===== src/rtl/fir_pkg.sv =====
// Shared defaults and constant helpers for the FIR output stage:
// widths, saturation limits and the round-half-up bias.
package fir_pkg;

   localparam int FIR_OW    = 40;
   localparam int FIR_OUT_W = 16;
   localparam int FIR_SHIFT = 15;
   localparam int FIR_DECIM = 1;
   localparam int FIR_DEPTH = 4;
   localparam int SAT_CNT_W = 8;

   function automatic longint sat_max(input int width);
      return (longint'(1) <<< (width - 1)) - longint'(1);
   endfunction

   function automatic longint sat_min(input int width);
      return -(longint'(1) <<< (width - 1));
   endfunction

   // Adding half an output LSB before the arithmetic shift gives round-half-up.
   function automatic longint round_bias(input int shift);
      return longint'(1) <<< (shift - 1);
   endfunction

endpackage


===== src/rtl/fir_output_stage_if.sv =====
// Output stream toward the bus/DMA side: head sample, valid and ready.
interface fir_output_stage_if
   import fir_pkg::*;
#(
   parameter int OUT_W = FIR_OUT_W
) ();

   logic signed [OUT_W-1:0] o_data;
   logic                    o_valid;
   logic                    i_ready;

   modport master (
      output o_data,
      output o_valid,
      input  i_ready
   );

   modport slave (
      input  o_data,
      input  o_valid,
      output i_ready
   );

endinterface


===== src/rtl/fir_out_fifo.sv =====
// Small output FIFO with a registered head entry, occupancy count and
// full/empty flags; a push while full is ignored unless a pop frees a slot.
module fir_out_fifo #(
   parameter int WIDTH = 16,
   parameter int DEPTH = 4
) (
   input  logic                     i_clk,
   input  logic                     i_reset_n,
   input  logic                     i_push,
   input  logic [WIDTH-1:0]         i_data,
   input  logic                     i_pop,
   output logic [WIDTH-1:0]         o_data,
   output logic                     o_empty,
   output logic                     o_full,
   output logic [$clog2(DEPTH):0]   o_level
);

   localparam int AW = $clog2(DEPTH);

   logic [WIDTH-1:0] r_mem [DEPTH];
   logic [AW-1:0]    r_wrPtr;
   logic [AW-1:0]    r_rdPtr;
   logic [AW:0]      r_count;
   logic [WIDTH-1:0] r_head;
   logic             w_doPush;
   logic             w_doPop;
   logic [AW-1:0]    w_rdNext;

   assign o_empty  = (r_count == '0);
   assign o_full   = (r_count == (AW+1)'(DEPTH));
   assign w_doPop  = i_pop && !o_empty;
   assign w_doPush = i_push && (!o_full || w_doPop);
   assign w_rdNext = r_rdPtr + AW'(1);

   always_ff @(posedge i_clk) begin
      if (w_doPush) begin
         r_mem[r_wrPtr] <= i_data;
      end
   end

   always_ff @(posedge i_clk or negedge i_reset_n) begin
      if (!i_reset_n) begin
         r_wrPtr <= '0;
         r_rdPtr <= '0;
         r_count <= '0;
      end else begin
         if (w_doPush) begin
            r_wrPtr <= r_wrPtr + AW'(1);
         end
         if (w_doPop) begin
            r_rdPtr <= w_rdNext;
         end
         case ({w_doPush, w_doPop})
            2'b10:   r_count <= r_count + (AW+1)'(1);
            2'b01:   r_count <= r_count - (AW+1)'(1);
            default: r_count <= r_count;
         endcase
      end
   end

   // The head register tracks the entry that will be at the read pointer after
   // this edge; an empty-to-nonempty push loads it straight from the input.
   always_ff @(posedge i_clk or negedge i_reset_n) begin
      if (!i_reset_n) begin
         r_head <= '0;
      end else if (w_doPop) begin
         if (r_count > (AW+1)'(1)) begin
            r_head <= r_mem[w_rdNext];
         end else if (w_doPush) begin
            r_head <= i_data;
         end
      end else if (w_doPush && o_empty) begin
         r_head <= i_data;
      end
   end

   assign o_data  = r_head;
   assign o_level = r_count;

endmodule


===== src/rtl/fir_output_stage.sv =====
// Output stage after the FIR tap chain: decimate, round half-up, saturate to
// OUT_W and buffer in a FIFO; reports dropped samples and clip events.
module fir_output_stage
   import fir_pkg::*;
#(
   parameter int OW    = FIR_OW,
   parameter int OUT_W = FIR_OUT_W,
   parameter int SHIFT = FIR_SHIFT,
   parameter int DECIM = FIR_DECIM,
   parameter int DEPTH = FIR_DEPTH
) (
   input  logic                       i_clk,
   input  logic                       i_reset_n,
   input  logic                       i_ce,
   input  logic signed [OW-1:0]       i_acc,
   fir_output_stage_if.master         bus,
   input  logic                       i_clr,
   output logic                       o_overflow,
   output logic [SAT_CNT_W-1:0]       o_sat_cnt,
   output logic [$clog2(DEPTH):0]     o_level
);

   localparam int CW = (DECIM > 1) ? $clog2(DECIM) : 1;
   localparam logic signed [OW:0] C_BIAS = (OW+1)'(round_bias(SHIFT));
   localparam logic signed [OW:0] C_MAX  = (OW+1)'(sat_max(OUT_W));
   localparam logic signed [OW:0] C_MIN  = (OW+1)'(sat_min(OUT_W));
   localparam logic [SAT_CNT_W-1:0] C_SAT_TOP = '1;

   logic [CW-1:0]           r_decimCnt;
   logic                    w_keep;
   logic signed [OW:0]      r_stage1;
   logic                    r_v1;
   logic signed [OW:0]      w_shifted;
   logic                    w_clipHi;
   logic                    w_clipLo;
   logic signed [OUT_W-1:0] w_result;
   logic                    w_pop;
   logic                    w_empty;
   logic                    w_full;
   logic                    w_drop;
   logic                    w_satEvent;
   logic                    r_overflow;
   logic [SAT_CNT_W-1:0]    r_satCnt;

   assign w_keep = i_ce && (r_decimCnt == '0);

   always_ff @(posedge i_clk or negedge i_reset_n) begin
      if (!i_reset_n) begin
         r_decimCnt <= '0;
      end else if (i_ce) begin
         r_decimCnt <= (r_decimCnt == CW'(DECIM - 1)) ? '0 : r_decimCnt + CW'(1);
      end
   end

   // One extra bit of headroom so adding the bias never wraps.
   always_ff @(posedge i_clk or negedge i_reset_n) begin
      if (!i_reset_n) begin
         r_stage1 <= '0;
         r_v1     <= 1'b0;
      end else begin
         r_v1 <= w_keep;
         if (w_keep) begin
            r_stage1 <= $signed({i_acc[OW-1], i_acc}) + C_BIAS;
         end
      end
   end

   assign w_shifted = r_stage1 >>> SHIFT;
   assign w_clipHi  = (w_shifted > C_MAX);
   assign w_clipLo  = (w_shifted < C_MIN);

   always_comb begin
      w_result = w_shifted[OUT_W-1:0];
      if (w_clipHi) begin
         w_result = C_MAX[OUT_W-1:0];
      end else if (w_clipLo) begin
         w_result = C_MIN[OUT_W-1:0];
      end
   end

   assign w_pop      = bus.o_valid && bus.i_ready;
   assign w_drop     = r_v1 && w_full && !w_pop;
   assign w_satEvent = r_v1 && (w_clipHi || w_clipLo);

   fir_out_fifo #(
      .WIDTH (OUT_W),
      .DEPTH (DEPTH)
   ) u_fifo (
      .i_clk     (i_clk),
      .i_reset_n (i_reset_n),
      .i_push    (r_v1),
      .i_data    (w_result),
      .i_pop     (w_pop),
      .o_data    (bus.o_data),
      .o_empty   (w_empty),
      .o_full    (w_full),
      .o_level   (o_level)
   );

   assign bus.o_valid = !w_empty;

   // A new event in the same cycle as a clear wins over the clear.
   always_ff @(posedge i_clk or negedge i_reset_n) begin
      if (!i_reset_n) begin
         r_overflow <= 1'b0;
         r_satCnt   <= '0;
      end else begin
         if (w_drop) begin
            r_overflow <= 1'b1;
         end else if (i_clr) begin
            r_overflow <= 1'b0;
         end
         if (w_satEvent) begin
            if (i_clr) begin
               r_satCnt <= SAT_CNT_W'(1);
            end else if (r_satCnt != C_SAT_TOP) begin
               r_satCnt <= r_satCnt + SAT_CNT_W'(1);
            end
         end else if (i_clr) begin
            r_satCnt <= '0;
         end
      end
   end

   assign o_overflow = r_overflow;
   assign o_sat_cnt  = r_satCnt;

endmodule


===== src/flat_wrapper.sv =====
// flat-port wrapper written by rule: the top's interface ports become plain ports
module fir_output_stage_flat import fir_pkg::*;
#(
   parameter int OW    = FIR_OW,
   parameter int OUT_W = FIR_OUT_W,
   parameter int SHIFT = FIR_SHIFT,
   parameter int DECIM = FIR_DECIM,
   parameter int DEPTH = FIR_DEPTH
)
  (i_clk, i_reset_n, i_ce, i_acc, i_clr, o_overflow, o_sat_cnt, o_level, bus_o_data, bus_o_valid, bus_i_ready);
  fir_output_stage_if #(.OUT_W(OUT_W)) bus_i ();
  input  logic i_clk;
  input  logic i_reset_n;
  input  logic i_ce;
  input  logic signed [OW-1:0] i_acc;
  input  logic i_clr;
  output logic o_overflow;
  output logic [SAT_CNT_W-1:0] o_sat_cnt;
  output logic [$clog2(DEPTH):0] o_level;
  output wire logic [$bits(bus_i.o_data)-1:0] bus_o_data;
  output wire logic [$bits(bus_i.o_valid)-1:0] bus_o_valid;
  input wire logic [$bits(bus_i.i_ready)-1:0] bus_i_ready;
  assign bus_o_data = bus_i.o_data;
  assign bus_o_valid = bus_i.o_valid;
  assign bus_i.i_ready = bus_i_ready;
  fir_output_stage #(.OW(OW), .OUT_W(OUT_W), .SHIFT(SHIFT), .DECIM(DECIM), .DEPTH(DEPTH)) u_core (.i_clk(i_clk), .i_reset_n(i_reset_n), .i_ce(i_ce), .i_acc(i_acc), .bus(bus_i), .i_clr(i_clr), .o_overflow(o_overflow), .o_sat_cnt(o_sat_cnt), .o_level(o_level));
endmodule

===== config.mk =====
export PLATFORM = ihp-sg13g2
export DESIGN_NAME = fir_output_stage_flat
export DESIGN_NICKNAME = d
export VERILOG_FILES = /design/src/rtl/fir_pkg.sv /design/src/rtl/fir_output_stage_if.sv /design/src/rtl/fir_out_fifo.sv /design/src/rtl/fir_output_stage.sv /design/src/flat_wrapper.sv
export SDC_FILE = /design/constraint.sdc
export NUM_CORES = 1
export LEC_CHECK = 0
export ABC_AREA = 1
export BUFFER_PORTS_ARGS = -buffer_cell sg13g2_buf_2
export CAP_MARGIN = 5
export CELL_PAD_IN_SITES_DETAIL_PLACEMENT = 1
export CELL_PAD_IN_SITES_GLOBAL_PLACEMENT = 1
export CORE_ASPECT_RATIO = 1.25
export CORE_UTILIZATION = 50
export CTS_CLUSTER_DIAMETER = 40
export DETAILED_ROUTE_END_ITERATION = 12
export PLACE_DENSITY = 0.88
export REMOVE_ABC_BUFFERS = 1
export SLEW_MARGIN = 20
export SYNTH_ARGS = -nofsm -noshare
export SYNTH_HDL_FRONTEND = slang
export SYNTH_SLANG_ARGS = --single-unit

===== constraint.sdc =====
create_clock -name i_clk -period 3.95 [get_ports i_clk]
set_clock_uncertainty 0.1 [all_clocks]
set_input_delay 0.79 -clock i_clk [delete_from_list [all_inputs] [get_ports i_clk]]
set_output_delay 0.79 -clock i_clk [all_outputs]
set_load 0.005 [all_outputs]

==> impl_metrics.env, run 1 <==
export IMPL_syn_inst=671
export IMPL_postCtsSetupBuffers=0
export IMPL_whs_ns=0.186
export IMPL_r2r_cells=9
export IMPL_cts_resized=0
export IMPL_nets=909
export IMPL_cp_start_kind="primary input"
export IMPL_wl_per_cell_um=29.4
export IMPL_num_tap_cells=0
export IMPL_endpoint_kind="register"
export IMPL_max_cap_violations=0
export IMPL_slowest_delay_ns=0.34
export IMPL_synth_area_leaders="dfrbpq_1 (56%), a21oi_1 (9.6%), nor2_1 (7.5%)"
export IMPL_cp_max_fo=5
export IMPL_tns_ns=0
export IMPL_ir_worst_vdd_mv=9.91
export IMPL_post_route_period_util=0.756
export IMPL_violations="max-fanout violations"
export IMPL_critPathSlowestCell="nand4_1"
export IMPL_p_leak_uw=0.448
export IMPL_cts_root_buffer="buf_8"
export IMPL_place_gp_congestion=0.520
export IMPL_powerDensity_nw_per_um2=393
export IMPL_io_pins=74
export IMPL_slew_headroom=0.736
export IMPL_viasPerCell=6.32
export IMPL_drv_fanout=1
export IMPL_drive_above_1_share=0.135
export IMPL_drc_errors=0
export IMPL_yosys_area_top_type="dfrbpq_1"
export IMPL_worstPathArrival_ns=3.11
export IMPL_final_cell_mix="dfrbpq_1 (123), a21oi_1 (113), nor2_1 (110), tiehi (64), buf_2 (59)"
export IMPL_syn_area_per_cell_um2=15.9
export IMPL_die_y_um=198
export IMPL_clk_pin_slew_worst_paths_ns=0.02
export IMPL_grt_util_all_layers=0.108
export IMPL_dpl_cell_count=813
export IMPL_overflow=0
export IMPL_via_count=5483
export IMPL_syn_cell_area_um2=10700
export IMPL_hp_class="reg2reg"
export IMPL_crit_reg2reg_launch="u_core.u_fifo.o_level[0]"
export IMPL_tritoncts="done"
export IMPL_cts_buffer_depth=3
export IMPL_die_area_um2=32900
export IMPL_critPathKind="in2reg"
export IMPL_final_util=0.644
export IMPL_yosysSeqAreaShare=0.564
export IMPL_holdPathEnd="u_core.o_overflow"
export IMPL_grt_pass1_vias=5689
export IMPL_finalNonFillerCells=867
export IMPL_setup_viol=0
export IMPL_design_core_area_um2=20700
export IMPL_path_common_cell="nor3_2"
export IMPL_drt_initial_drc_count=398
export IMPL_fp_dieW_um=166
export IMPL_insertion_delay_ns=0.37
export IMPL_hold_buffers=0
export IMPL_worst_slew_pin_slew_ns=0.661
export IMPL_wl_um=25500
export IMPL_cp_data_required_time_ns=4.08
export IMPL_ys_ff_latch=123
export IMPL_synth_top_area_frac=0.564
export IMPL_rsz0062_at_grt="no"
export IMPL_reg2reg_slack_ns=1.68
export IMPL_hold_viol_final=0
export IMPL_drtPass1Iterations=4
export IMPL_slew_violations=0
export IMPL_rr_endpoint="u_core.u_fifo.r_mem[2][7]"
export IMPL_period_needed_ns=2.98
export IMPL_start_util=0.517
export IMPL_antenna_found_initial=0
export IMPL_cts_buffers=49
export IMPL_diodes=0
export IMPL_max_clock_freq_mhz=335
export IMPL_finalWorstSetupSlack_ns=0.966
export IMPL_worstHoldStart="u_core.o_overflow"
export IMPL_fillers=1361
export IMPL_dp_slack_ns=0.652
export IMPL_grt_max_degree=17
export IMPL_hold_path_depth=2
export IMPL_synth_cell_type_count=25
export IMPL_clock_sinks=123
export IMPL_yosysWarnings=1
export IMPL_grt_pass1_wl_um=40600
export IMPL_portBuffers=59
export IMPL_ant_nets=0
export IMPL_area_growth_syn_to_layout_pct=24.6
export IMPL_place_hpwl_um=16600
export IMPL_rows=42
export IMPL_crit_chain="buf_2 -> nand3_1 -> nor3_2 -> nand4_1 -> nor3_2 -> nand4_1 -> nor3_2 -> nand4_1 -> nor3_2 -> nand2_1 -> xor2_1 -> a21oi_1"
export IMPL_cts_max_level=5
export IMPL_outcome="finished, violations left"
export IMPL_final_common_cell="dfrbpq_1"
==> where the power goes <==
group | switching [uW] | internal, uW
logic | 671 | 397
clock network | 485 | 1200
registers | 197 | 2290
total | 1350 | 3880
==> how the worst max path moves through the flow <==
stage | startpoint | endpoint | slack [ns]
2_1_floorplan | i_acc[16] | u_core.r_stage1[39] | 1.21
3_3_place_gp | i_acc[14] | u_core.r_stage1[39] | 0.82
3_5_place_dp | i_acc[14] | u_core.r_stage1[39] | 0.65
4_1_cts | i_acc[14] | u_core.r_stage1[38] | 0.99
5_1_grt | i_acc[14] | u_core.r_stage1[38] | 0.71
6_report | i_acc[14] | u_core.r_stage1[38] | 0.97
==> per-layer routing <==
| metal | vias up | global-route usage | wire [um] |
|---|---|---|---|
| Metal3 | 185 | 0.140 | 9590 |
| Metal5 | - | 0 | 0 |
| Metal1 | 2659 | - | - |
| Metal2 | 2639 | 0.309 | 14500 |
| Metal4 | 0 | 0.00756 | 1330 |
==> flip-flops by register name, indices dropped and copies added, names as in the netlist <==
name                   flops
u_core.u_fifo.r_mem       64
u_core.r_stage1           26
u_core.u_fifo.o_data      16
u_core.o_sat_cnt           8
u_core.u_fifo.o_level      3
u_core.u_fifo.r_rdPtr      2
u_core.u_fifo.r_wrPtr      2
u_core.o_overflow          1
u_core.r_v1                1
==> synthesized netlist by cell type <==
library cell  instances
nor4_1                2
dfrbpq_1            123
nand3_1              30
nand2_1              57
a22oi_1              18
nor2_1              110
tiehi                 1
buf_8                 2
nand4_1               8
a21oi_1             113
inv_2                 1
nor3_2                4
a221oi_1              3
o21ai_1              38
nand2b_1             35
inv_1                53
buf_1                34
xor2_1                4
nand3b_1              1
a21o_1                1
xnor2_1              14
nor3_1               10
nand2_2               4
nor2b_1               4
buf_4                 1
==> cell type report <==
type,instances,area (um^2),area share
tie cells,64,464,0.0349
clock buffers,49,1500,0.113
flip-flops and latches,123,6030,0.453
repair buffers,116,949,0.0713
clock inverters,5,27.2,0.00204
multi-input cells,456,4040,0.304
inverters,54,296,0.0222
==> logic make-up (layout without fill, tap and decap cells) <==
kind of cell	after synthesis	after routing	share of synthesized area
buffers and inverters	91	224	0.0566
AOI/OAI and AO/OA	173	173	0.152
other	1	64	0.000680
DFF	123	123	0.564
and+or+nand+nor	265	265	0.202
xor gates and xnor gates	18	18	0.0245
==> worst max-delay path: cells and delay by family <==
family | cells | cell delay (ns)
and+or+nand+nor | 9 | 2.01
AOI/OAI and AO/OA | 1 | 0.11
buffers and inverters | 1 | 0.06
xor gates and xnor gates | 1 | 0.13
==> per-stage QoR <==
step | total power [uW] | instance area [um^2]
finish | 5240 | 13300
global route | 5460 | 13300
CTS | 5230 | 13300
detailed placement | 3460 | 11800
global placement | 3370 | 11800
floorplan | 3030 | 10800
(Power assumes the default switching activity.)
==> run 2, diff against run 1 <==
ABC_AREA = 0   (was 1)
CORE_UTILIZATION = 43   (was 50)
PLACE_DENSITY = 0.78   (was 0.88)
clock period = 2.7 ns   (was 3.95 ns; I/O delays follow)
==> run 2 against run 1 <==
The flow still finishes with violations (max-fanout violations). Hold slack better by 0.010 ns. Critical path depth shrank 6. Register-to-register slack got worse by 0.81 ns. Routed wire length is 5.9% lower. Die area grew 16%. Combinational power is 30% higher. Largest cell class unchanged. Largest power group unchanged. Highest routed layer is now Metal5.
==> impl_metrics.env, run 2 <==
export IMPL_synth_xor_area_frac=0.0408
export IMPL_cp_max_fo=8
export IMPL_clock_sinks=123
export IMPL_place_hpwl_um=17100
export IMPL_cts_root_buffer="buf_8"
export IMPL_tritoncts="done"
export IMPL_final_common_cell="dfrbpq_1"
export IMPL_hp_class="reg2reg"
export IMPL_ys_ff_latch=123
export IMPL_synth_cell_type_count=37
export IMPL_grt_pass1_vias=5186
export IMPL_fp_dieW_um=178
export IMPL_finalWorstSetupSlack_ns=0.874
export IMPL_critPathSlowestCell="nor2b_2"
export IMPL_endpoint_kind="register"
export IMPL_route_metal4_wl_um=679
export IMPL_synth_compound_area_share=0.110
export IMPL_syn_area_per_cell_um2=18.6
export IMPL_cts_buffers=49
export IMPL_yosysWarnings=1
export IMPL_hold_buffers=0
export IMPL_drtPass1Iterations=4
export IMPL_rsz0062_at_grt="no"
export IMPL_rr_endpoint="u_core.u_fifo.r_mem[0][2]"
export IMPL_slew_headroom=0.811
export IMPL_clk_pin_slew_worst_paths_ns=0.02
export IMPL_r2r_cells=6
export IMPL_worst_slew_pin_slew_ns=0.474
export IMPL_hold_viol_final=0
export IMPL_grt_pass1_wl_um=37200
export IMPL_rows=47
export IMPL_tns_ns=0
export IMPL_post_route_period_util=0.676
export IMPL_drt_initial_drc_count=283
export IMPL_setup_viol=0
export IMPL_regMostFlops="u_core.u_fifo.r_mem"
export IMPL_syn_inst=592
export IMPL_crit_chain="nor2b_2 -> a21o_1 -> nor3_2 -> nor2b_2 -> buf_2 -> a21oi_1"
export IMPL_cts_max_level=5
export IMPL_holdPathEnd="u_core.u_fifo.o_data[15]"
export IMPL_nets=814
export IMPL_violations="max-fanout violations"
export IMPL_postCtsSetupBuffers=0
export IMPL_grt_max_degree=17
export IMPL_yosys_area_top_type="dfrbpq_1"
export IMPL_max_clock_freq_mhz=548
export IMPL_diodes=0
export IMPL_reg2reg_slack_ns=0.87
export IMPL_insertion_delay_ns=0.37
export IMPL_die_area_um2=38200
export IMPL_cp_start_kind="register"
export IMPL_synth_area_leaders="dfrbpq_1 (55%), a21oi_1 (5.8%), mux4_1 (5.5%)"
export IMPL_outcome="finished, violations left"
export IMPL_synthMuxAreaShare=0.0651
export IMPL_overflow=0
export IMPL_portBuffers=59
export IMPL_largest_reg_flops=64
export IMPL_place_gp_congestion=0.477
export IMPL_crit_buf_inv=1
export IMPL_ant_nets=0
export IMPL_drive_above_1_share=0.168
export IMPL_synth_most_common_cell="dfrbpq_1"
export IMPL_fillers=1655
export IMPL_viasPerCell=6.40
export IMPL_critPathKind="reg2reg"
export IMPL_synthFlopType="dfrbpq_1"
export IMPL_powerDensity_nw_per_um2=549
export IMPL_area_growth_syn_to_layout_pct=21.4
export IMPL_synth_comb_area_leader="simple AND/OR/NAND/NOR gates"
export IMPL_hold_path_depth=2
export IMPL_drv_fanout=1
export IMPL_drc_errors=0
export IMPL_yosys_area_share_simple=0.179
export IMPL_via_count=4940
export IMPL_design_core_area_um2=25300
export IMPL_wl_per_cell_um=31.0
export IMPL_syn_cell_area_um2=11000
export IMPL_slew_violations=0
export IMPL_slowest_delay_ns=0.38
export IMPL_synth_common_cells="dfrbpq_1 (123), nor2_1 (83), a21oi_1 (70)"
export IMPL_p_leak_uw=0.756
export IMPL_dp_slack_ns=0.542
export IMPL_crit_reg2reg_launch="u_core.u_fifo.o_level[2]"
export IMPL_cp_data_required_time_ns=2.84
export IMPL_crit_family="simple AND/OR/NAND/NOR gates"
export IMPL_die_y_um=214
export IMPL_wl_metal2_um=13800
export IMPL_io_pins=74
export IMPL_worstHoldStart="u_core.u_fifo.o_data[15]"
export IMPL_max_cap_violations=0
export IMPL_path_common_cell="nor2b_2"
export IMPL_period_needed_ns=1.83
export IMPL_worstPathArrival_ns=1.96
export IMPL_synth_top_area_frac=0.546
export IMPL_num_tap_cells=0
export IMPL_antenna_found_initial=0
export IMPL_cts_resized=0
export IMPL_cts_buffer_depth=3
export IMPL_wl_metal3_um=9430
export IMPL_final_cell_mix="dfrbpq_1 (123), nor2_1 (83), a21oi_1 (70), tiehi (64), buf_2 (61)"
export IMPL_grt_util_all_layers=0.0867
export IMPL_yosysSeqAreaShare=0.546
export IMPL_wl_um=23900
export IMPL_ir_worst_vdd_mv=7.96
export IMPL_start_util=0.436
==> run 2: worst max-delay path by stage <==
stage / cells after the start / to / slack, ns / start
3_5_place_dp: 7 / u_core.u_fifo.r_mem[0][2] / 0.54 / bus_i_ready
6_report: 6 / u_core.u_fifo.r_mem[0][2] / 0.87 / u_core.u_fifo.o_level[2]
4_1_cts: 6 / u_core.u_fifo.r_mem[0][2] / 0.80 / u_core.u_fifo.o_level[2]
5_1_grt: 6 / u_core.u_fifo.r_mem[0][2] / 0.75 / u_core.u_fifo.o_level[2]
2_1_floorplan: 5 / u_core.u_fifo.r_mem[1][0] / 0.63 / bus_i_ready
3_3_place_gp: 7 / u_core.u_fifo.r_mem[0][2] / 0.59 / bus_i_ready
==> run 2: per-stage QoR <==
step / util / total power, uW / cell area (um^2) / instances / hold WS (ns)
after floorplan: - / 4330 / 11000 / 609 / 0.162
after global placement: 0.469 / 4830 / 11900 / 718 / 0.174
after detailed placement: 0.469 / 4890 / 11900 / 718 / 0.191
after CTS: 0.529 / 7380 / 13400 / 772 / 0.198
after global routing: 0.529 / 7650 / 13400 / 772 / 0.206
final: 0.529 / 7360 / 13400 / 772 / 0.196
==> run 2: worst register-to-register path, stage by stage (launching register included) <==
cell and delay (ns):
dfrbpq_1 0.24, nor2b_2 0.13, a21o_1 0.18, nor3_2 0.31, nor2b_2 0.38, buf_2 0.26
a21oi_1 0.10
==> run 2: routing by layer <==
layer   GRT usage  vias to the layer above  share of wire
Metal4    0.00129                        2          0.028
Metal5          0                        -        0.00029
Metal2      0.237                     2356           0.58
Metal3      0.121                       97           0.39
Metal1          -                     2485              -
==> run 2: area by class of cell <==
class	count	area, um^2	area share
inverters	22	120	0.00894
tie cells	64	464	0.0347
repair buffers	109	902	0.0673
multi-input cells	400	4360	0.325
clock buffers	49	1500	0.112
clock inverters	5	27.2	0.00203
flip-flops and latches	123	6030	0.450
==> run 2: cells by family (layout without fill, tap and decap cells) <==
kind of cell    count (synthesis)  in the layout
compound gates                120            120
xor+xnor                       31             31
buf+inv                        68            185
flops                         123            123
mux                            22             22
other cells                     1             64
simple gates                  227            227
==> run 2: power by group <==
group	internal (uW)	switching (uW)	total, uW
sequential	3240	267	3510
combinational	689	701	1390
clock	1760	702	2460
total	5690	1670	7360
==> run 3, diff against run 2 <==
clock period = 1.6 ns   (was 2.7 ns; I/O delays follow)
==> run 3 against run 2 <==
The flow still finishes with violations (max-fanout violations). Non-clock buffer count is 16 higher. Routed wire length is 3.2% higher. Sequential power is 70% higher. Hold slack lost 0.14 ns. Register-to-register slack worse by 0.73 ns. Fmax grew 25%. Worst setup slack lost 0.73 ns. Critical path depth is 1 higher. Flip-flop and latch count unchanged. Clock power up 69%. Core utilization is 0.80 points higher. Via count decreased by 0.40%. Largest cell class unchanged.
==> impl_metrics.env, run 3 (same netlist as run 2, synthesis figures left out) <==
export IMPL_overflow=0
export IMPL_powerDensity_nw_per_um2=921
export IMPL_final_cell_mix="dfrbpq_1 (123), nor2_1 (83), a21oi_1 (69), buf_2 (69), tiehi (64)"
export IMPL_violations="max-fanout violations"
export IMPL_slowest_delay_ns=0.25
export IMPL_cp_max_fo=6
export IMPL_tritoncts="done"
export IMPL_nets=830
export IMPL_fillers=1641
export IMPL_max_cap_violations=0
export IMPL_drtPass1Iterations=4
export IMPL_critPathSlowestCell="or4_1"
export IMPL_grt_pass1_vias=5306
export IMPL_area_growth_syn_to_layout_pct=23.3
export IMPL_hold_path_depth=3
export IMPL_critPathKind="reg2reg"
export IMPL_antenna_found_initial=0
export IMPL_clock_sinks=123
export IMPL_grt_max_degree=17
export IMPL_whs_ns=0.0523
export IMPL_cp_data_required_time_ns=1.73
export IMPL_cts_buffer_depth=3
export IMPL_drv_fanout=1
export IMPL_period_needed_ns=1.46
export IMPL_fp_dieW_um=178
export IMPL_drive_above_1_share=0.184
export IMPL_path_common_cell="buf_1"
export IMPL_outcome="finished, violations left"
export IMPL_hold_viol_final=0
export IMPL_worst_slew_pin_slew_ns=0.345
export IMPL_holdPathEnd="u_core.r_stage1[40]"
export IMPL_place_hpwl_um=18200
export IMPL_ir_worst_vdd_mv=14.6
export IMPL_num_tap_cells=0
export IMPL_insertion_delay_ns=0.37
export IMPL_cts_root_buffer="buf_8"
export IMPL_drt_initial_drc_count=269
export IMPL_post_route_period_util=0.910
export IMPL_setup_viol=0
export IMPL_start_util=0.436
export IMPL_worstHoldStart="i_acc[39]"
export IMPL_p_leak_uw=0.749
export IMPL_viasPerCell=6.24
export IMPL_rsz0062_at_grt="no"
export IMPL_diodes=0
export IMPL_dpl_instance_area_um2=12000
export IMPL_ant_nets=0
export IMPL_slew_headroom=0.863
export IMPL_portBuffers=59
export IMPL_slew_violations=0
export IMPL_crit_chain="or4_1 -> nor3_1 -> nor2_1 -> nand4_1 -> buf_1 -> buf_1 -> nand3_1"
export IMPL_clk_pin_slew_worst_paths_ns=0.02
export IMPL_wl_per_cell_um=31.4
export IMPL_cts_buffers=49
export IMPL_worstPathArrival_ns=1.58
export IMPL_reg2reg_slack_ns=0.14
export IMPL_max_clock_freq_mhz=687
export IMPL_endpoint_kind="register"
export IMPL_hp_class="in2reg"
export IMPL_largest_reg_flops=64
export IMPL_post_route_cell_area_um2=13600
export IMPL_die_y_um=214
export IMPL_wl_um=24700
export IMPL_grt_util_all_layers=0.0891
export IMPL_crit_reg2reg_launch="u_core.r_stage1[36]"
export IMPL_place_gp_congestion=0.476
export IMPL_rr_endpoint="u_core.u_fifo.o_data[3]"
export IMPL_grt_pass1_wl_um=38200
export IMPL_via_count=4920
export IMPL_cts_max_level=5
export IMPL_final_common_cell="dfrbpq_1"
export IMPL_cp_start_kind="register"
export IMPL_die_area_um2=38200
export IMPL_regMostFlops="u_core.u_fifo.r_mem"
export IMPL_rows=47
export IMPL_io_pins=74
export IMPL_design_core_area_um2=25300
export IMPL_r2r_cells=7
export IMPL_drc_errors=0
==> run 3: changes by cell type in the layout (fill, tap and decap cells not counted), sizes merged <==
cell,delta
buf,+15
dlygate4sd3,+1
==> run 3: per-stage QoR <==
stage	util	setup WS, ns	TNS, ns	power (uW)	std cells
after floorplan	-	-0.328	-5.84	7310	609
after global placement	0.476	0.0665	0	8200	733
after detailed placement	0.476	0.0166	0	8330	733
after CTS	0.537	0.0470	0	12600	788
after global routing	0.537	0.0228	0	13000	788
final	0.537	0.145	0	12500	788
==> run 3: critical path, delay by kind of cell, from the launching register on <==
| family | cells | cell delay (ns) |
|---|---|---|
| flops | 1 | 0.18 |
| buf+inv | 2 | 0.34 |
| simple gates | 5 | 0.69 |
==> run 3: layout make-up <==
class                      instances  area [um^2]  area share
clock buffer                      49         1500       0.111
clock inverter                     5         27.2     0.00200
inverter                          22          120     0.00880
multi-input combinational        400         4370       0.321
sequential                       123         6030       0.443
tie                               64          464      0.0341
timing repair buffer             125         1100      0.0806
==> run 3: worst max path at each step <==
stage | startpoint | end | slack [ns] | depth (start not counted)
after floorplan | u_core.r_v1 | u_core.u_fifo.r_mem[1][0] | -0.33 | 5
after global placement | bus_i_ready | u_core.u_fifo.r_mem[2][6] | 0.07 | 7
after detailed placement | bus_i_ready | u_core.u_fifo.r_mem[2][10] | 0.02 | 7
after CTS | u_core.u_fifo.o_level[2] | u_core.u_fifo.r_mem[2][10] | 0.05 | 6
after global routing | u_core.u_fifo.o_level[2] | u_core.u_fifo.r_mem[1][0] | 0.02 | 7
final | u_core.r_stage1[36] | u_core.u_fifo.o_data[3] | 0.14 | 7
==> run 3: power by group <==
part / internal (uW) / switching (uW)
logic: 1220 / 1170
registers: 5470 / 506
clock network: 2970 / 1200
total: 9650 / 2870
==> run 3: layer usage <==
layer | up-vias | GRT usage | part of all wire | routed length [um]
Metal1 | 2511 | - | - | -
Metal5 | - | 0 | 0 | 0
Metal3 | 59 | 0.122 | 0.39 | 9530
Metal4 | 0 | 0 | 0.011 | 262
Metal2 | 2350 | 0.247 | 0.60 | 14900
==> run 3: timing repair <==
action                                  4_1_cts  5_1_grt
resized for setup                             0        2
setup buffers                                 0        0
endpoints found under the hold margin         2        0
endpoints found under the setup margin        0       15
hold buffers                                  1        0
